==> config.mk <==
export PLATFORM = ihp-sg13g2
export DESIGN_NAME = pc_fetch_ctrl
export DESIGN_NICKNAME = d
export VERILOG_FILES = /design/src/rtl/riscv_defines.sv /design/src/rtl/ras_stack.sv /design/src/rtl/pc_fetch_ctrl.sv
export SDC_FILE = /design/constraint.sdc
export NUM_CORES = 1
export LEC_CHECK = 0
export BUFFER_PORTS_ARGS = -buffer_cell sg13g2_buf_2
export CAP_MARGIN = 20
export CORE_AREA = 20 20 366 369
export DETAILED_ROUTE_END_ITERATION = 12
export DIE_AREA = 0 0 386 389
export PLACE_DENSITY = 0.47
export SYNTH_ARGS = -nofsm -noshare
export SYNTH_HDL_FRONTEND = slang
export SYNTH_SLANG_ARGS = --single-unit
==> constraint.sdc <==
create_clock -name clk -period 1.8 [get_ports clk]
set_input_delay 0.27 -clock clk [delete_from_list [all_inputs] [get_ports clk]]
set_output_delay 0.27 -clock clk [all_outputs]
set_load 0.05 [all_outputs]
==> src/rtl/riscv_defines.sv <==
// Shared constants and the next-PC source enum for the fetch front end.
package riscv_defines;

  localparam logic [31:0] RESET_VEC_DEF = 32'h0000_0000;
  localparam int          RAS_DEPTH_DEF = 8;

  typedef enum logic [2:0] {
    TRAP,
    MISPRED,
    RAS,
    PRED,
    SEQ
  } pc_sel_e;

endpackage

==> src/rtl/ras_stack.sv <==
// Circular return-address stack; the oldest entry is overwritten when full.
module ras_stack
  import riscv_defines::*;
#(
  parameter int DEPTH = RAS_DEPTH_DEF
) (
  input  logic        clk,
  input  logic        rst_n,
  input  logic        push,
  input  logic        pop,
  input  logic        clear,
  input  logic [31:0] push_data,
  output logic [31:0] top,
  output logic        empty
);

  localparam int PTR_W = $clog2(DEPTH);
  localparam int CNT_W = PTR_W + 1;

  logic [31:0]      mem [DEPTH];
  logic [PTR_W-1:0] ptr;
  logic [CNT_W-1:0] count;
  logic             do_pop;
  logic [PTR_W-1:0] wr_idx;

  assign do_pop = pop && (count != '0);
  // A simultaneous pop+push overwrites the current top in place.
  assign wr_idx = do_pop ? ptr : ptr + 1'b1;
  assign top    = mem[ptr];
  assign empty  = (count == '0);

  always_ff @(posedge clk) begin
    if (push && !clear) begin
      mem[wr_idx] <= push_data;
    end
  end

  always_ff @(posedge clk or negedge rst_n) begin
    if (!rst_n) begin
      ptr   <= '0;
      count <= '0;
    end else if (clear) begin
      ptr   <= '0;
      count <= '0;
    end else if (push && do_pop) begin
      ptr   <= ptr;
      count <= count;
    end else if (push) begin
      ptr <= ptr + 1'b1;
      if (count != CNT_W'(DEPTH)) begin
        count <= count + 1'b1;
      end
    end else if (do_pop) begin
      ptr   <= ptr - 1'b1;
      count <= count - 1'b1;
    end
  end

endmodule

==> src/rtl/pc_fetch_ctrl.sv <==
// Fetch PC register with prioritised next-PC selection and a return-address stack.
module pc_fetch_ctrl
  import riscv_defines::*;
#(
  parameter logic [31:0] RESET_VEC = RESET_VEC_DEF,
  parameter int          RAS_DEPTH = RAS_DEPTH_DEF
) (
  input  logic        clk,
  input  logic        rst_n,
  input  logic        stall_f,
  input  logic        trap_redir,
  input  logic [31:0] trap_addr,
  input  logic        mispredict,
  input  logic        cflow_taken,
  input  logic [31:0] pc_jump,
  input  logic [31:0] pc_return,
  input  logic        pred_taken,
  input  logic [31:0] pc_pred,
  input  logic        pred_call,
  input  logic        pred_ret,
  output logic [31:0] pc_f,
  output logic [31:0] pcplus4_f,
  output logic [31:0] pc_next,
  output logic        ras_empty
);

  pc_sel_e     pc_sel;
  logic [31:0] ras_top;
  logic        accept;
  logic        ras_push;
  logic        ras_pop;
  logic        load_pc;

  assign pcplus4_f = pc_f + 32'd4;
  assign load_pc   = !stall_f || trap_redir || mispredict;
  // Speculative RAS updates only happen when fetch actually advances without redirect.
  assign accept    = !stall_f && !trap_redir && !mispredict;
  assign ras_push  = accept && pred_call;
  assign ras_pop   = accept && pred_ret && !ras_empty;

  always_comb begin
    pc_sel = SEQ;
    if (trap_redir)                   pc_sel = TRAP;
    else if (mispredict)              pc_sel = MISPRED;
    else if (pred_ret && !ras_empty)  pc_sel = RAS;
    else if (pred_taken)              pc_sel = PRED;
  end

  always_comb begin
    pc_next = pcplus4_f;
    case (pc_sel)
      TRAP:    pc_next = trap_addr;
      MISPRED: pc_next = cflow_taken ? pc_jump : pc_return;
      RAS:     pc_next = ras_top;
      PRED:    pc_next = pc_pred;
      default: pc_next = pcplus4_f;
    endcase
  end

  always_ff @(posedge clk or negedge rst_n) begin
    if (!rst_n) begin
      pc_f <= RESET_VEC;
    end else if (load_pc) begin
      pc_f <= pc_next;
    end
  end

  ras_stack #(
    .DEPTH(RAS_DEPTH)
  ) u_ras (
    .clk      (clk),
    .rst_n    (rst_n),
    .push     (ras_push),
    .pop      (ras_pop),
    .clear    (trap_redir),
    .push_data(pcplus4_f),
    .top      (ras_top),
    .empty    (ras_empty)
  );

endmodule

==> ihp-sg13g2_excerpts/config.mk <==
# Excerpt of ihp-sg13g2/config.mk
# A value set with ?= is a default, which the design's own settings replace.
export DONT_USE_CELLS += \
sg13g2_lgcp_1 \
sg13g2_sighold \
sg13g2_slgcp_1 \
sg13g2_dfrbp_2
export CORE_MARGIN ?= 17.5
export PLACE_DENSITY ?= 0.65
export MIN_ROUTING_LAYER    ?= Metal2
export MAX_ROUTING_LAYER    ?= Metal5
==> ihp-sg13g2_excerpts/tech.lef <==
# Excerpt of ihp-sg13g2/lef/sg13g2_tech.lef
LAYER Metal2
  TYPE ROUTING ;
  DIRECTION VERTICAL ;
  PITCH 0.48 ;
  WIDTH 0.20 ;
END Metal2
LAYER Metal3
  TYPE ROUTING ;
  DIRECTION HORIZONTAL ;
  PITCH 0.42 ;
  WIDTH 0.20 ;
END Metal3
LAYER Metal4
  TYPE ROUTING ;
  DIRECTION VERTICAL ;
  PITCH 0.48 ;
  WIDTH 0.20 ;
END Metal4
LAYER Metal5
  TYPE ROUTING ;
  DIRECTION HORIZONTAL ;
  PITCH 0.42 ;
  WIDTH 0.20 ;
END Metal5
# Excerpt of ihp-sg13g2/lef/sg13g2_stdcell.lef
SITE CoreSite
  CLASS CORE ;
  SIZE 0.48 BY 3.78 ;
END CoreSite
==> ihp-sg13g2_excerpts/setRC.tcl <==
# Excerpt of ihp-sg13g2/setRC.tcl
# kohm/um and pF/um, for estimates until the routed wires are extracted.
set_layer_rc -layer Metal2 -resistance 2.53519E-03 -capacitance 1.69121E-04
set_layer_rc -layer Metal3 -resistance 1.54329E-03 -capacitance 1.82832E-04
set_layer_rc -layer Metal4 -resistance 6.31424E-04 -capacitance 1.66454E-04
set_layer_rc -layer Metal5 -resistance 6.84051E-04 -capacitance 8.57431E-05
set_wire_rc -signal -resistance 2.07259E-03 -capacitance 1.73072E-04
set_wire_rc -clock -resistance 2.48603E-03 -capacitance 1.44812E-04
==> ihp-sg13g2_excerpts/cells.lib <==
/* Parts of the Liberty data used for synthesis and timing (excerpt, values as in the source).
   Cells: for some kinds of gate, the type with the most instances after synthesis of run 1. It also
   covers part of the worst setup path after layout of run 1. Some of that path's arcs have their
   delay table, with only the index points near the path's slews and loads. Of an arc's conditions,
   only those that set its delay on the path are kept. The other tables are samples, cut to their
   first index points. Everything else is left out. */
/* ihp-sg13g2/lib/sg13g2_stdcell_typ_1p20V_25C.lib */
library (sg13g2_stdcell_typ_1p20V_25C) {
  delay_model : table_lookup;
  capacitive_load_unit (1,pf);
  leakage_power_unit : "1pW";
  time_unit : "1ns";
  voltage_unit : "1V";
  input_threshold_pct_fall : 50;
  input_threshold_pct_rise : 50;
  nom_temperature : 25;
  nom_voltage : 1.2;
  output_threshold_pct_fall : 50;
  output_threshold_pct_rise : 50;
  slew_lower_threshold_pct_fall : 20;
  slew_lower_threshold_pct_rise : 20;
  slew_upper_threshold_pct_fall : 80;
  slew_upper_threshold_pct_rise : 80;
  operating_conditions (sg13g2_stdcell_typ_1p20V_25C) {
    process : 1;
    temperature : 25;
    voltage : 1.2;
  }
  power_lut_template (POWER_7x7ds1) {
    variable_1 : input_transition_time;
    variable_2 : total_output_net_capacitance;
  }
  lu_table_template (TIMING_DELAY_7x7ds1) {
    variable_1 : input_net_transition;
    variable_2 : total_output_net_capacitance;
  }
  power_lut_template (passive_POWER_7x1ds1) {
    variable_1 : input_transition_time;
  }
  cell (sg13g2_buf_4) {
    area : 14.5152;
    pin (X) {
      direction : "output";
      function : "A";
      timing () {
        related_pin : "A";
        timing_sense : positive_unate;
        timing_type : combinational;
        cell_rise (TIMING_DELAY_7x7ds1) {
          index_1 ("0.0186, 0.0966, 0.174");
          index_2 ("0.001, 0.0936");
          values ( \
            "0.0708627, 0.146472", \
            "0.112562, 0.189354", \
            "0.142069, 0.221334" \
          );
        }
      }
    }
    pin (A) {
      direction : "input";
      capacitance : 0.00370215;
      rise_capacitance : 0.0038592;
      fall_capacitance : 0.00354511;
    }
  }
  cell (sg13g2_dfrbpq_1) {
    area : 48.9888;
    cell_leakage_power : 510.516;
    pin (Q) {
      direction : "output";
      function : "IQ";
    }
    pin (CLK) {
      direction : "input";
      capacitance : 0.00276968;
      rise_capacitance : 0.00296935;
      fall_capacitance : 0.00253673;
      internal_power () {
        rise_power (passive_POWER_7x1ds1) {
          index_1 ("0.0186, 0.0966");
          values ( \
            "0.0110468, 0.0106605" \
          );
        }
      }
    }
    pin (D) {
      direction : "input";
      capacitance : 0.00141962;
      rise_capacitance : 0.00140953;
      fall_capacitance : 0.00142972;
    }
    pin (RESET_B) {
      direction : "input";
      capacitance : 0.00508666;
      rise_capacitance : 0.00509659;
      fall_capacitance : 0.00507838;
    }
    ff (IQ,IQN) {
      clear : "RESET_B'";
      clocked_on : "CLK";
      next_state : "D";
    }
  }
  cell (sg13g2_dfrbpq_2) {
    area : 50.8032;
    pin (Q) {
      direction : "output";
      function : "IQ";
      timing () {
        related_pin : "CLK";
        timing_sense : non_unate;
        timing_type : rising_edge;
        cell_rise (TIMING_DELAY_7x7ds1) {
          index_1 ("0.0186, 0.0966, 0.174");
          index_2 ("0.001, 0.0468, 0.078");
          values ( \
            "0.167479, 0.239245, 0.282804", \
            "0.205028, 0.276785, 0.320311", \
            "0.230715, 0.302456, 0.345941" \
          );
        }
      }
    }
    pin (CLK) {
      direction : "input";
      capacitance : 0.00277906;
      rise_capacitance : 0.00297907;
      fall_capacitance : 0.00254571;
    }
    pin (D) {
      direction : "input";
      capacitance : 0.00142328;
      rise_capacitance : 0.00141333;
      fall_capacitance : 0.00143324;
    }
    pin (RESET_B) {
      direction : "input";
      capacitance : 0.00513072;
      rise_capacitance : 0.00514108;
      fall_capacitance : 0.00512209;
    }
    ff (IQ,IQN) {
      clear : "RESET_B'";
      clocked_on : "CLK";
      next_state : "D";
    }
  }
  cell (sg13g2_mux2_1) {
    area : 18.144;
    cell_leakage_power : 246.339;
    pin (X) {
      direction : "output";
      function : "(!S*A0)+(S*A1)";
      timing () {
        related_pin : "S";
        timing_sense : positive_unate;
        timing_type : combinational;
        when : "(!A0 * A1)";
        cell_fall (TIMING_DELAY_7x7ds1) {
          index_1 ("0.0186, 0.0966");
          index_2 ("0.001, 0.0234");
          values ( \
            "0.108231, 0.174103", \
            "0.13872, 0.20482" \
          );
        }
      }
      internal_power () {
        related_pin : "S";
        rise_power (POWER_7x7ds1) {
          index_1 ("0.0186, 0.0966, 0.174");
          index_2 ("0.001, 0.0234");
          values ( \
            "0.00907677, 0.00945737", \
            "0.00898543, 0.00934673", \
            "0.00895423, 0.00924473" \
          );
        }
      }
    }
    pin (A0) {
      direction : "input";
      capacitance : 0.00278055;
      rise_capacitance : 0.00282301;
      fall_capacitance : 0.00273808;
    }
    pin (A1) {
      direction : "input";
      capacitance : 0.00288461;
      rise_capacitance : 0.0029269;
      fall_capacitance : 0.00284232;
    }
    pin (S) {
      direction : "input";
      capacitance : 0.00505031;
      rise_capacitance : 0.00509659;
      fall_capacitance : 0.00500403;
    }
  }
  cell (sg13g2_nand2_1) {
    area : 7.2576;
    cell_leakage_power : 81.2456;
    pin (Y) {
      direction : "output";
      function : "!(A*B)";
    }
    pin (A) {
      direction : "input";
      capacitance : 0.00288593;
      rise_capacitance : 0.00292764;
      fall_capacitance : 0.00284422;
    }
    pin (B) {
      direction : "input";
      capacitance : 0.00297812;
      rise_capacitance : 0.00309603;
      fall_capacitance : 0.0028602;
    }
  }
  cell (sg13g2_nand4_1) {
    area : 10.8864;
    pin (Y) {
      direction : "output";
      function : "!(A*B*C*D)";
      timing () {
        related_pin : "D";
        timing_sense : negative_unate;
        timing_type : combinational;
        cell_fall (TIMING_DELAY_7x7ds1) {
          index_1 ("0.0186, 0.0966");
          index_2 ("0.001, 0.0234");
          values ( \
            "0.0829563, 0.26089", \
            "0.108794, 0.289985" \
          );
        }
      }
    }
    pin (A) {
      direction : "input";
      capacitance : 0.00287103;
      rise_capacitance : 0.00290247;
      fall_capacitance : 0.00283958;
    }
    pin (B) {
      direction : "input";
      capacitance : 0.00301034;
      rise_capacitance : 0.00310698;
      fall_capacitance : 0.00291369;
    }
    pin (C) {
      direction : "input";
      capacitance : 0.00302907;
      rise_capacitance : 0.00313842;
      fall_capacitance : 0.00291972;
    }
    pin (D) {
      direction : "input";
      capacitance : 0.00299934;
      rise_capacitance : 0.00312127;
      fall_capacitance : 0.00287742;
    }
  }
  cell (sg13g2_nor2_1) {
    area : 7.2576;
    cell_leakage_power : 82.9235;
    pin (Y) {
      direction : "output";
      function : "!(A+B)";
    }
    pin (A) {
      direction : "input";
      capacitance : 0.00304068;
      rise_capacitance : 0.00301218;
      fall_capacitance : 0.00306918;
    }
    pin (B) {
      direction : "input";
      capacitance : 0.00291906;
      rise_capacitance : 0.00299277;
      fall_capacitance : 0.00284534;
    }
  }
  cell (sg13g2_nor4_2) {
    area : 21.7728;
    pin (Y) {
      direction : "output";
      function : "!(A+B+C+D)";
      timing () {
        related_pin : "B";
        timing_sense : negative_unate;
        timing_type : combinational;
        cell_rise (TIMING_DELAY_7x7ds1) {
          index_1 ("0.0186, 0.0966");
          index_2 ("0.001, 0.0468, 0.078");
          values ( \
            "0.106402, 0.381209, 0.565723", \
            "0.131772, 0.407908, 0.592791" \
          );
        }
      }
    }
    pin (A) {
      direction : "input";
      capacitance : 0.00575888;
      rise_capacitance : 0.00569235;
      fall_capacitance : 0.0058254;
    }
    pin (B) {
      direction : "input";
      capacitance : 0.00571716;
      rise_capacitance : 0.00569981;
      fall_capacitance : 0.0057345;
    }
    pin (C) {
      direction : "input";
      capacitance : 0.00567206;
      rise_capacitance : 0.00570015;
      fall_capacitance : 0.00564397;
    }
    pin (D) {
      direction : "input";
      capacitance : 0.00553397;
      rise_capacitance : 0.00571868;
      fall_capacitance : 0.00534926;
    }
  }
  cell (sg13g2_o21ai_1) {
    area : 9.072;
    cell_leakage_power : 126.64;
    pin (Y) {
      direction : "output";
      function : "!((A1+A2)*B1)";
      timing () {
        related_pin : "A2";
        timing_sense : negative_unate;
        timing_type : combinational;
        cell_rise (TIMING_DELAY_7x7ds1) {
          index_1 ("0.0186, 0.0966");
          index_2 ("0.001, 0.0234");
          values ( \
            "0.0584838, 0.216364", \
            "0.0878974, 0.251992" \
          );
        }
      }
    }
    pin (A1) {
      direction : "input";
      capacitance : 0.00337155;
      rise_capacitance : 0.00346418;
      fall_capacitance : 0.00327892;
    }
    pin (A2) {
      direction : "input";
      capacitance : 0.0033406;
      rise_capacitance : 0.00352754;
      fall_capacitance : 0.00315366;
    }
    pin (B1) {
      direction : "input";
      capacitance : 0.00320963;
      rise_capacitance : 0.00329962;
      fall_capacitance : 0.00311964;
    }
  }
}
* Word-level counts from Yosys, hierarchy flattened
Memories as Yosys holds them, arrays and structs flattened.
Cells that the tools add are included.
** Word-level totals
- Memories :: 1
- Logic and storage cells :: 54
- Input bits :: 137
- RAM bits :: 256
- Bits in registers :: 39
** Operators by class
- Eq/ne operators :: 6
- Reduce and logical (&&, ||, !) cells :: 21
- Multiplexer cells :: 18
- Add/subtract/negate cells :: 5
** Memories
- u_ras.mem :: depth 8, width 32, rd ports 1, clocked after memory_dff 0, write ports 1, RTL line ras_stack.sv:20 : logic [31:0] mem [DEPTH];
** Operators with widths (number)
- $pmux W32 S4 :: 1
- $add A32 B3 Y32 const B :: 1
- $mux W32 :: 1
- $mux W3 :: 9
- $mux W4 :: 5
- $logic_and A1 B1 Y1 :: 9
- $eq A3 B2 Y1 const B :: 2
- $add A4 B1 Y4 const B :: 1
- $logic_not A1 Y1 :: 4
- $logic_not A4 Y1 :: 1
- $ne A4 B4 Y1 const B :: 1
- $reduce_bool A4 Y1 :: 1
- $sub A4 B1 Y4 const B :: 1
- $add A3 B1 Y3 const B :: 1
- $eq A3 B1 Y1 const B :: 1
- $logic_not A3 Y1 :: 1
- $ne A3 B3 Y1 const B :: 1
- $reduce_and A3 Y1 :: 1
- $reduce_bool A3 Y1 :: 1
- $sub A3 B1 Y3 const B :: 1
- $logic_or A1 B1 Y1 :: 2
- $mux W1 :: 2
- $ne A2 B2 Y1 const B :: 1
- $reduce_and A2 Y1 :: 1

* Depth between registers and ports, before layout
Gate-level depths: netlist of run 1.
- Depth in word-level cells :: 10
- Depth in mapped cells :: 12

* By module
A second synthesis of run 1 with hierarchy kept.
** Second synthesis, totals
- Cell total of the unflattened synthesis :: 1306
- Area, all modules :: 29248.8 um^2
** Modules (own cells, without submodules)
- ras_stack :: cells an instance 790, times used 1, sequential area each 12884.1 um^2, area an instance 22396.8 um^2
- pc_fetch_ctrl :: cells an instance 516, times used 1, sequential area each 1567.6 um^2, area an instance 6852.0 um^2

* Worst setup path after synthesis of run 1
OpenSTA, ideal clock, no wires.
- Path kind :: reg2out
- Start point :: register pc_f[4]
- End point :: output pc_next[12]
- Data arrival time :: 1.734 ns
- Setup slack :: -0.204 ns
- Cell stages (with the launch flop) :: 10
- Path through :: dfrbpq_1 buf_8 nand4_1 buf_4 buf_4 or4_1 xnor2_1 inv_2 nand2_1 nand3_1
** Between the ends
- Word-level cells in the longest chain between the ends :: 2
** Ends and longest elaborated chain
- start: declaration :: RTL line pc_fetch_ctrl.sv:21 : output logic [31:0] pc_f,
- start signal: assignment :: RTL line pc_fetch_ctrl.sv:64 : pc_f <= pc_next;
- $add A32 B3 Y32 :: RTL line pc_fetch_ctrl.sv:34 : assign pcplus4_f = pc_f + 32'd4;
- net pcplus4_f[12] :: RTL line pc_fetch_ctrl.sv:22 : output logic [31:0] pcplus4_f,
- $pmux W32 S4 :: RTL line pc_fetch_ctrl.sv:51 : case (pc_sel)
- end: declaration :: RTL line pc_fetch_ctrl.sv:23 : output logic [31:0] pc_next,
The timed path passes the listed nets, and every way through them passes these cells.

* Final worst setup path of run 1
- Start point :: register pc_f[5]
- End point :: output pc_next[27]
** Between the ends
- Word-level cells in the longest chain between the ends :: 2
** Ends and longest elaborated chain (RTL line)
- $add A32 B3 Y32 :: pc_fetch_ctrl.sv:34
- $pmux W32 S4 :: pc_fetch_ctrl.sv:51
Every way passes these cells.

* Use of the excerpt's cells after synthesis of run 1
** Cells by type
- dfrbpq_1 :: number 295, area of all instances 14451.7 um^2
- mux2_1 :: number 237, area of all instances 4300.1 um^2
- nand2_1 :: number 104, area of all instances 754.8 um^2
- o21ai_1 :: number 95, area of all instances 861.8 um^2
- nor2_1 :: number 80, area of all instances 580.6 um^2
- buf_4 :: number 30, area of all instances 435.5 um^2
- nand4_1 :: number 28, area of all instances 304.8 um^2
- nor4_2 :: number 3, area of all instances 65.3 um^2
- types not in the excerpt (29) :: number 615, area of all instances 7967.8 um^2
- all cells :: number 1487, area of all instances 29722.5 um^2

* Slew, load and delay along the final worst setup path of run 1
Extracted parasitics: loads include the wires, and delays are computed at the effective capacitance, not at the whole load.
** Launch
- Path kind :: reg2out
- Launch clock arrival :: 0.2762 ns
** Arcs
- dfrbpq_2 :: timing arc CLK -> Q, edges rise -> rise, wire delay to the input 0.0000 ns, input slew 0.0256 ns, load 0.0081 pF, cell delay 0.1820 ns
- nand4_1 :: timing arc D -> Y, edges rise -> fall, wire delay to the input 0.0001 ns, input slew 0.0315 ns, load 0.0073 pF, cell delay 0.1375 ns
- buf_4 :: timing arc A -> X, edges fall -> fall, wire delay to the input 0.0001 ns, input slew 0.1138 ns, load 0.0518 pF, cell delay 0.1402 ns
- buf_1 :: timing arc A -> X, edges fall -> fall, wire delay to the input 0.0018 ns, input slew 0.0553 ns, load 0.0091 pF, cell delay 0.0883 ns
- nor4_2 :: timing arc B -> Y, edges fall -> rise, wire delay to the input 0.0001 ns, input slew 0.0379 ns, load 0.0036 pF, cell delay 0.1285 ns
- buf_2 :: timing arc A -> X, edges rise -> rise, wire delay to the input 0.0000 ns, input slew 0.1003 ns, load 0.0302 pF, cell delay 0.1395 ns
- nand3_1 :: timing arc B -> Y, edges rise -> fall, wire delay to the input 0.0013 ns, input slew 0.0723 ns, load 0.0080 pF, cell delay 0.1152 ns
- buf_1 :: timing arc A -> X, edges fall -> fall, wire delay to the input 0.0001 ns, input slew 0.1071 ns, load 0.0112 pF, cell delay 0.1141 ns
- mux2_1 :: timing arc S -> X, edges fall -> fall, wire delay to the input 0.0001 ns, input slew 0.0452 ns, load 0.0066 pF, cell delay 0.1350 ns
- o21ai_1 :: timing arc A2 -> Y, edges fall -> rise, wire delay to the input 0.0001 ns, input slew 0.0446 ns, load 0.0070 pF, cell delay 0.1111 ns
- buf_4 :: timing arc A -> X, edges rise -> rise, wire delay to the input 0.0001 ns, input slew 0.1041 ns, load 0.0529 pF, cell delay 0.1580 ns
** At the end point
- Data arrival time :: 1.7303 ns
- Required time :: 1.5300 ns
- Setup slack :: -0.2003 ns

==> impl_metrics.toml, run 1 <==
[detailed_routing]
wl_metal3_um = 38100
metal2Wirelength_um = 41200
drc = 0
post_drt_via_cell_ratio = 5.94
vias = 13800
drt_pass1_iterations = 5
drt-initial-drc-count = 725
ant_nets = 0
wire_per_inst_um = 35.2
wl_metal4_um = 2640
routed_wirelength_um = 81900

[timing]
drv_fanout = 0
fin_tns_setup_ns = -5.19
setup_ws_ns = -0.200
slew_headroom = 0.824
min_period_ns = 2.00
grt_setup_unrepaired = "true"
tightest_slew_ns = 0.442
finClkSkew_ns = 0.0101
slew_viol_final = 0
fmax_ghz = 0.500
hold_ws_ns = 0.262
hold_viol_final = 0
post-route-period-util = 1.11
finalSetupViolations = 50

[place]
dpl_worst_slack_ns = -0.113
portBuffers = 233
gp_congestion = 0.518
placedCellCount = 2077
hpwl_um = 64300

[clock_network]
clock_latency_ns = 0.28
cts_buffers = 46
clkSlewWorstSetupHoldPaths_ns = 0.03
ctsRootBufferMaster = "buf_16"
cts_tree = "done"
cts_sinks = 295
clockBufferDepth = 3
htree_levels = 3

[outcome]
violations = "setup timing"
status = "finished with violations"

[worst_setup_path]
startpoint_type = "flip-flop"
worstPathArrival_ns = 1.73
crit_chain = "nand4_1, buf_4, buf_1, nor4_2, buf_2, nand3_1, buf_1, mux2_1, o21ai_1, buf_4"
crit_family = "buffers and inverters"
crit_type = "flip-flop to output pin"
critical-path-max-stage-delay_ns = 0.18
crit_path_end_kind = "output pin"
crit_slowest_cell = "dfrbpq_2"
critical_path.max_fanout = 7
cp_num_buf_inv = 5
crit_required_ns = 1.53

[floorplan]
dieArea_sq_um = 150000
die_w_um = 386
std_cell_rows = 91
nWellTaps = 0
coreArea_sq_um = 119000
die_height_um = 389
initial_core_util = 0.250
ioPinCount = 234

[global_routing]
grt_pass1_vias = 14500
antenna_found_initial = 0
grt_first_pass_wirelength_um = 117000
grt_max_degree = 9
track_usage = 0.0692
overflow = 0

[pwr]
p_leak_nw = 5170
powerDensity_nw_per_um2 = 500
ir_worst_vdd_mv = 9.74

[logic_synthesis]
netlist_instances = 1487
ys_seq_area_frac = 0.486
synth_ff_type = "dfrbpq_1"
ys_warn_count = 1
netlist_area_sq_um = 29700
synth.ff_latch_count = 295
synth.distinct_cells = 37
syn_area_per_cell_sq_um = 20.0

[final_layout]
diodes = 0
drive_gt1_frac = 0.252
finalNetCount = 2464
mostFrequentLayoutCells = "buf_1, dfrbpq_1, tiehi"
areaGrowthSynthToFinish_pct = 38.7
layout_commonest_cell = "buf_1"
fin_cells = 2329

[worst_hold_path]
hold_class = "input port to async pin"

[flow_run]
cap_violations = 0
## path summary, 6_finish.rpt
path	start	endpoint	slack [ns]	depth (start not counted)
min	rst_n	pc_f[0]	0.26	1
max reg2reg	pc_f[5]	u_ras.mem[1][9]	-0.19	19
min in group clk	u_ras.mem[7][20]	u_ras.mem[7][20]	0.28	2
max	pc_f[5]	pc_next[27]	-0.20	10
max in group asynchronous	rst_n	pc_f[5]	1.04	3
min reg2reg	u_ras.mem[7][20]	u_ras.mem[7][20]	0.28	2
## registers in the layout, indices dropped and copies added, names as in the netlist
signal       flops
pc_f            32
u_ras.mem      256
u_ras.count      4
u_ras.ptr        3
## metal layers
layer	up-vias	track usage
Metal3	328	0.116
Metal4	2	0.00290
Metal2	6478	0.162
Metal1	7027	-
Metal5	-	0
## cells by family after synthesis
group,Yosys count,share of synthesized area
DFF,295,0.486
buffers and inverters,243,0.0784
and+or+nand+nor,378,0.112
muxes,301,0.227
other,1,0.000244
AOI/OAI and AO/OA,241,0.0825
xor gates and xnor gates,28,0.0137
## cell type report
| type | count | area, sq um |
|---|---|---|
| flip-flops and latches | 295 | 14500 |
| inverters | 66 | 501 |
| tie cells | 256 | 1860 |
| clock inverters | 1 | 5.44 |
| multi-input cells | 948 | 13200 |
| clock buffers | 49 | 2220 |
| fillers | 7500 | 77600 |
| repair buffers | 714 | 9000 |
## cell usage after synthesis, types with 22 or more instances
master | n | share of area
mux2_1 | 237 | 0.14
nor2_1 | 80 | 0.020
inv_1 | 48 | 0.0088
o21ai_1 | 95 | 0.029
mux4_1 | 64 | 0.082
nor3_1 | 22 | 0.0067
xnor2_1 | 25 | 0.012
nand4_1 | 28 | 0.010
a22oi_1 | 27 | 0.0099
dfrbpq_1 | 295 | 0.49
nand3_1 | 27 | 0.0082
buf_4 | 30 | 0.015
and2_1 | 51 | 0.016
buf_2 | 51 | 0.016
a21oi_1 | 76 | 0.023
a221oi_1 | 33 | 0.016
buf_1 | 76 | 0.019
nand2_1 | 104 | 0.025
## report_power, final
| group | switching [W] | internal (W) |
|---|---|---|
| Clock | 0.00206 | 0.00396 |
| Combinational | 0.00195 | 0.00200 |
| Sequential | 0.000392 | 0.0102 |
| Total | 0.00440 | 0.0162 |
## repair_timing
item | 4_1_cts | 5_1_grt
setup buffers | 156 | 107
hold buffers | 0 | 0
gates resized for setup | 229 | 125
pin swaps | 78 | 75
endpoints found under the setup margin | 88 | 140
## through the flow
stage          power [W]  instance area [sq um]  utilization
2_1_floorplan     0.0128                  31700            -
3_3_place_gp      0.0138                  34800        0.293
3_5_place_dp      0.0139                  34800        0.293
4_1_cts           0.0204                  39900        0.335
5_1_grt           0.0213                  41200        0.347
6_report          0.0206                  41200        0.347
(Power assumes the default switching activity.)
==> run 2: changes to the inputs <==
==> constraint.sdc (replaced) <==
create_clock -name clk -period 1.8 [get_ports clk]
set_input_delay 0.09 -clock clk [delete_from_list [all_inputs] [get_ports clk]]
set_output_delay 0.09 -clock clk [all_outputs]
set_load 0.05 [all_outputs]
==> run 2 against run 1 <==
  * The flow still finishes with violations (setup timing)
  * Clock skew is 0.00050 ns lower
  * Critical endpoint is now pc_f[27]
  * Utilization is 1.3 points lower
  * Hold slack worse by 0.15 ns
  * Sequential share of layout area is 1.4 points higher
  * Cell count is 2.1% lower
==> impl_metrics.toml, run 2 (synthesized netlist as in run 1, its figures left out) <==
[global_routing]
track_usage = 0.0687
antenna_found_initial = 2
overflow = 0
grt_pass1_vias = 14000
grt_max_degree = 9
grt_first_pass_wirelength_um = 116000

[floorplan]
dieArea_sq_um = 150000
ioPinCount = 234
nWellTaps = 0
coreArea_sq_um = 119000
std_cell_rows = 91
die_w_um = 386
initial_core_util = 0.250
die_height_um = 389

[place]
gp_congestion = 0.515
portBuffers = 233
hpwl_um = 64300
placedCellCount = 2033

[detailed_routing]
routed_wirelength_um = 81600
wl_metal4_um = 2410
drt_pass1_iterations = 5
wire_per_inst_um = 35.8
post_drt_via_cell_ratio = 5.92
wl_metal3_um = 37000
metal2Wirelength_um = 42200
drt-initial-drc-count = 767
ant_nets = 0
vias = 13500
drc = 0

[worst_setup_path]
ff2ff_path_depth = 16
critPathCapture = "pc_f[27]"
critical-path-max-stage-delay_ns = 0.23
crit_start = "pc_f[5]"
rrSetupSlack_ns = -0.20
crit_top_cell = "buf_1"
crit_family = "buffers and inverters"
cp.depth = 16
crit_required_ns = 1.94
startpoint_type = "flip-flop"
crit_type = "flip-flop to flip-flop"
crit_path_end_kind = "flip-flop"
regToRegEndpoint = "pc_f[27]"
worstPathArrival_ns = 2.14
crit_slowest_cell = "nor4_2"
r2r_start = "pc_f[5]"
crit_chain = "nand4_1, buf_4, nor4_2, nand4_1, buf_1, buf_1, buf_1, buf_1, buf_1, buf_1, buf_1, buf_1, buf_1, buf_1, o21ai_1, a221oi_1"
critical_path.max_fanout = 4
cp_num_buf_inv = 11

[clock_network]
ctsRootBufferMaster = "buf_16"
clock_latency_ns = 0.28
clockBufferDepth = 3
cts_tree = "done"
cts_buffers = 46
cts_sinks = 295
htree_levels = 3
clkSlewWorstSetupHoldPaths_ns = 0.03

[pwr]
p_leak_nw = 5220
ir_worst_vdd_mv = 14.1
powerDensity_nw_per_um2 = 513

[timing]
tightest_slew_ns = 0.367
min_period_ns = 2.00
hold_viol_final = 0
setup_ws_ns = -0.202
slew_headroom = 0.853
drv_fanout = 0
finClkSkew_ns = 0.00956
finalSetupViolations = 14
slew_viol_final = 0
fmax_ghz = 0.500
fin_tns_setup_ns = -0.702
post-route-period-util = 1.11
grt_setup_unrepaired = "true"

[final_layout]
reg_top3 = "u_ras.mem x256, pc_f x32, u_ras.count x4"
diodes = 0
layout_commonest_cell = "buf_1"
drive_gt1_frac = 0.221
top_register = "u_ras.mem"
largest_reg_flops = 256
areaGrowthSynthToFinish_pct = 33.4
finalNetCount = 2415
mostFrequentLayoutCells = "buf_1, dfrbpq_1, tiehi"
final_util = 0.334
fin_cells = 2280

[flow_run]
cap_violations = 0

[worst_hold_path]
hold_class = "input port to flip-flop"

[outcome]
status = "finished with violations"
violations = "setup timing"
-- run 2: where the power goes --
| part | internal [W] | switching, W |
|---|---|---|
| clock | 0.00396 | 0.00210 |
| combinational | 0.00177 | 0.00188 |
| sequential | 0.0102 | 0.000400 |
-- run 2: area by class of cell --
cell class / instances / area, sq um
fillers: 7622 / 79200
flip-flops and latches: 295 / 14500
multi-input cells: 948 / 13100
repair buffers: 665 / 7490
clock buffers: 49 / 2220
tie cells: 256 / 1860
inverters: 66 / 479
clock inverters: 1 / 5.44
-- run 2: tightest hold or removal path, cell delays in order --
cell and delay [ns]:
buf_2 0.05, a221oi_1 0.10, a22oi_1 0.07
-- run 2: routing by layer --
layer,up-vias,part of all wire,track usage
Metal4,4,0.030,0.00329
Metal2,6249,0.52,0.164
Metal1,6926,-,-
Metal3,314,0.45,0.113
Metal5,-,0.00074,0
-- run 2: how the worst min path moves through the flow --
stage / from / end / cells past startpoint
floorplan: rst_n / pc_f[0] / 0
global placement: rst_n / pc_f[1] / 1
detailed placement: rst_n / pc_f[1] / 1
CTS: pc_pred[29] / pc_f[29] / 4
global route: trap_addr[5] / pc_f[5] / 3
finish: trap_addr[5] / pc_f[5] / 3
-- run 2: stage by stage --
stage / power, W / setup slack (ns) / area (sq um) / hold slack, ns
2_1_floorplan: 0.0127 / 0.00310 / 31600 / 0.187
3_3_place_gp: 0.0137 / -0.0350 / 34000 / 0.271
3_5_place_dp: 0.0138 / -0.0755 / 34000 / 0.272
4_1_cts: 0.0201 / -0.0521 / 37600 / 0.0576
5_1_grt: 0.0210 / -0.242 / 39700 / 0.0727
6_report: 0.0204 / -0.202 / 39700 / 0.113
-- run 2: what timing repair did --
item	CTS	global route
resized for setup	113	155
setup buffers	97	125
hold buffers	1	0
pin swaps	54	74
hold endpoints to repair	1	0
endpoints found under the setup margin	61	101
==> run 3: changes to the inputs <==
--- a/config.mk
+++ b/config.mk
@@ -5,12 +5,14 @@
 export SDC_FILE = /design/constraint.sdc
 export NUM_CORES = 1
 export LEC_CHECK = 0
+export ABC_CLOCK_PERIOD_IN_PS = 1800
 export BUFFER_PORTS_ARGS = -buffer_cell sg13g2_buf_2
 export CAP_MARGIN = 20
-export CORE_AREA = 20 20 366 369
+export CORE_AREA = 18 18 364 367
 export DETAILED_ROUTE_END_ITERATION = 12
-export DIE_AREA = 0 0 386 389
+export DIE_AREA = 0 0 382 385
 export PLACE_DENSITY = 0.47
+export SKIP_LAST_GASP = 1
 export SYNTH_ARGS = -nofsm -noshare
 export SYNTH_HDL_FRONTEND = slang
 export SYNTH_SLANG_ARGS = --single-unit
==> run 3 against run 2 <==
  * The flow still finishes with violations (setup timing)
  * Maximum frequency up 5.2%
  * Sequential power about the same
  * Critical endpoint is now pc_f[29]
  * Largest power group unchanged
  * First-iteration DRC count down 5.5%
==> impl_metrics.toml, run 3 (synthesized netlist as in run 1, its figures left out) <==
[global_routing]
grt_first_pass_wirelength_um = 116000
grt_max_degree = 9
overflow = 0
grt_pass1_vias = 14100
antenna_found_initial = 0
track_usage = 0.0697

[pwr]
power_frac_seq = 0.523
p_leak_nw = 5300
powerDensity_nw_per_um2 = 511
power_frac_clock = 0.297
pwr-share-comb = 0.180
p_int_w = 0.0160
ir_worst_vdd_mv = 16.7
switchingPower_w = 0.00438
p_sw_frac = 0.215

[timing]
post-route-period-util = 1.06
hold_viol_final = 0
fmax_ghz = 0.525
finalSetupViolations = 16
tightest_slew_ns = 0.291
slew_viol_final = 0
setup_ws_ns = -0.103
drv_fanout = 0
min_period_ns = 1.90
finClkSkew_ns = 0.00818
grt_setup_unrepaired = "true"
slew_headroom = 0.884

[place]
placedCellCount = 2046
hpwl_um = 63900
dpl_cell_area_sq_um = 34000
gp_congestion = 0.548
portBuffers = 233

[floorplan]
initial_core_util = 0.247
ioPinCount = 234
std_cell_rows = 92
die_w_um = 382
coreArea_sq_um = 120000
die_height_um = 385
dieArea_sq_um = 147000
nWellTaps = 0

[final_layout]
layout_commonest_cell = "buf_1"
areaGrowthSynthToFinish_pct = 34.0
finalInstanceArea_sq_um = 39800
drive_gt1_frac = 0.227
reg_top3 = "u_ras.mem x256, pc_f x32, u_ras.count x4"
fin_cells = 2305
finalNetCount = 2440
top_register = "u_ras.mem"
mostFrequentLayoutCells = "buf_1, dfrbpq_1, buf_2"
fill_cells = 7706
final_util = 0.331
largest_reg_flops = 256
diodes = 0

[detailed_routing]
drc = 0
drt_pass1_iterations = 4
wire_per_inst_um = 35.4
ant_nets = 0
routed_wirelength_um = 81600
drt-initial-drc-count = 725
post_drt_via_cell_ratio = 5.95
vias = 13700

[worst_hold_path]
hold_class = "input port to async pin"

[worst_setup_path]
crit_required_ns = 1.95
crit_type = "flip-flop to flip-flop"
worstPathArrival_ns = 2.05
rrSetupSlack_ns = -0.10
startpoint_type = "flip-flop"
crit_slowest_cell = "dfrbpq_2"
crit_chain = "nand4_1, buf_2, buf_2, or4_1, buf_4, buf_4, o21ai_1, nand4_1, buf_1, buf_1, buf_1, buf_1, buf_1, buf_1, buf_1, a22oi_1"
crit_path_end_kind = "flip-flop"
crit_family = "buffers and inverters"
critical-path-max-stage-delay_ns = 0.18
crit_top_cell = "buf_1"
cp_num_buf_inv = 11
critical_path.max_fanout = 5

[outcome]
status = "finished with violations"
violations = "setup timing"

[clock_network]
clockBufferDepth = 3
clkSlewWorstSetupHoldPaths_ns = 0.03
cts-hold-fix-buffers = 0
htree_levels = 3
cts_tree = "done"
cts_sinks = 295
ctsRootBufferMaster = "buf_16"
cts_buffers = 46
clock_latency_ns = 0.28

[flow_run]
cap_violations = 0
## run 3: cell count changes in the layout (fill, tap and decap cells not counted), moves of 2 or more
| cell | before | now |
|---|---|---|
| buf_1 | 288 | 294 |
| buf_2 | 247 | 264 |
| buf_4 | 39 | 42 |
| inv_8 | 4 | 6 |
| dfrbpq_1 | 277 | 279 |
| dfrbpq_2 | 18 | 16 |
| buf_16 | 70 | 67 |
| inv_4 | 11 | 8 |
| buf_8 | 69 | 72 |
## run 3: layer usage
layer / GRT usage / share of wire / routed length (um) / vias to the layer above
Metal1: - / - / - / 6989
Metal2: 0.164 / 0.51 / 41700 / 6446
Metal3: 0.117 / 0.46 / 37600 / 276
Metal4: 0.00189 / 0.027 / 2240 / 4
Metal5: 0 / 0.00023 / 19 / -
## run 3: stage by stage
stage                     hold WS (ns)  setup TNS (ns)  setup WS [ns]  power (W)
after global routing            0.0346           -6.23         -0.240     0.0210
after CTS                       0.0448          -0.870        -0.0737     0.0201
after global placement           0.273               0         0.0283     0.0137
final                           0.0729          -0.836         -0.103     0.0204
after detailed placement         0.277               0         0.0189     0.0138
after floorplan                  0.187               0        0.00310     0.0127
## run 3: final timing paths
kind | from | endpoint | depth (start not counted)
worst max-delay path | pc_f[15] | pc_f[29] | 16
worst min register to register | u_ras.mem[7][4] | u_ras.mem[7][4] | 2
worst max register to register | pc_f[15] | pc_f[29] | 16
worst min-delay path | rst_n | pc_f[15] | 1
max in group asynchronous | rst_n | pc_f[23] | 3
min in group clk | pc_pred[17] | pc_f[17] | 4
## run 3: power by group through the flow
stage	clock network, W	registers [W]	logic [W]
after floorplan	0	0.0107	0.00207
after global placement	0	0.0107	0.00304
after detailed placement	0	0.0107	0.00307
after CTS	0.00609	0.0106	0.00332
after global routing	0.00632	0.0107	0.00398
final	0.00605	0.0106	0.00367
## run 3: area by class of cell
| cell class | instances | area, sq um | area share |
|---|---|---|---|
| tie cells | 256 | 1860 | 0.0466 |
| multi-input cells | 948 | 13100 | 0.329 |
| clock buffers | 49 | 2220 | 0.0558 |
| inverters | 66 | 490 | 0.0123 |
| clock inverters | 1 | 5.44 | 0.000137 |
| flip-flops and latches | 295 | 14500 | 0.364 |
| repair buffers | 690 | 7650 | 0.192 |
## run 3: what timing repair did
item / in CTS / in global routing
pin swaps: 53 / 73
setup endpoints to repair: 56 / 145
setup buffers: 102 / 126
endpoints found under the hold margin: 0 / 0
gates resized for setup: 132 / 135
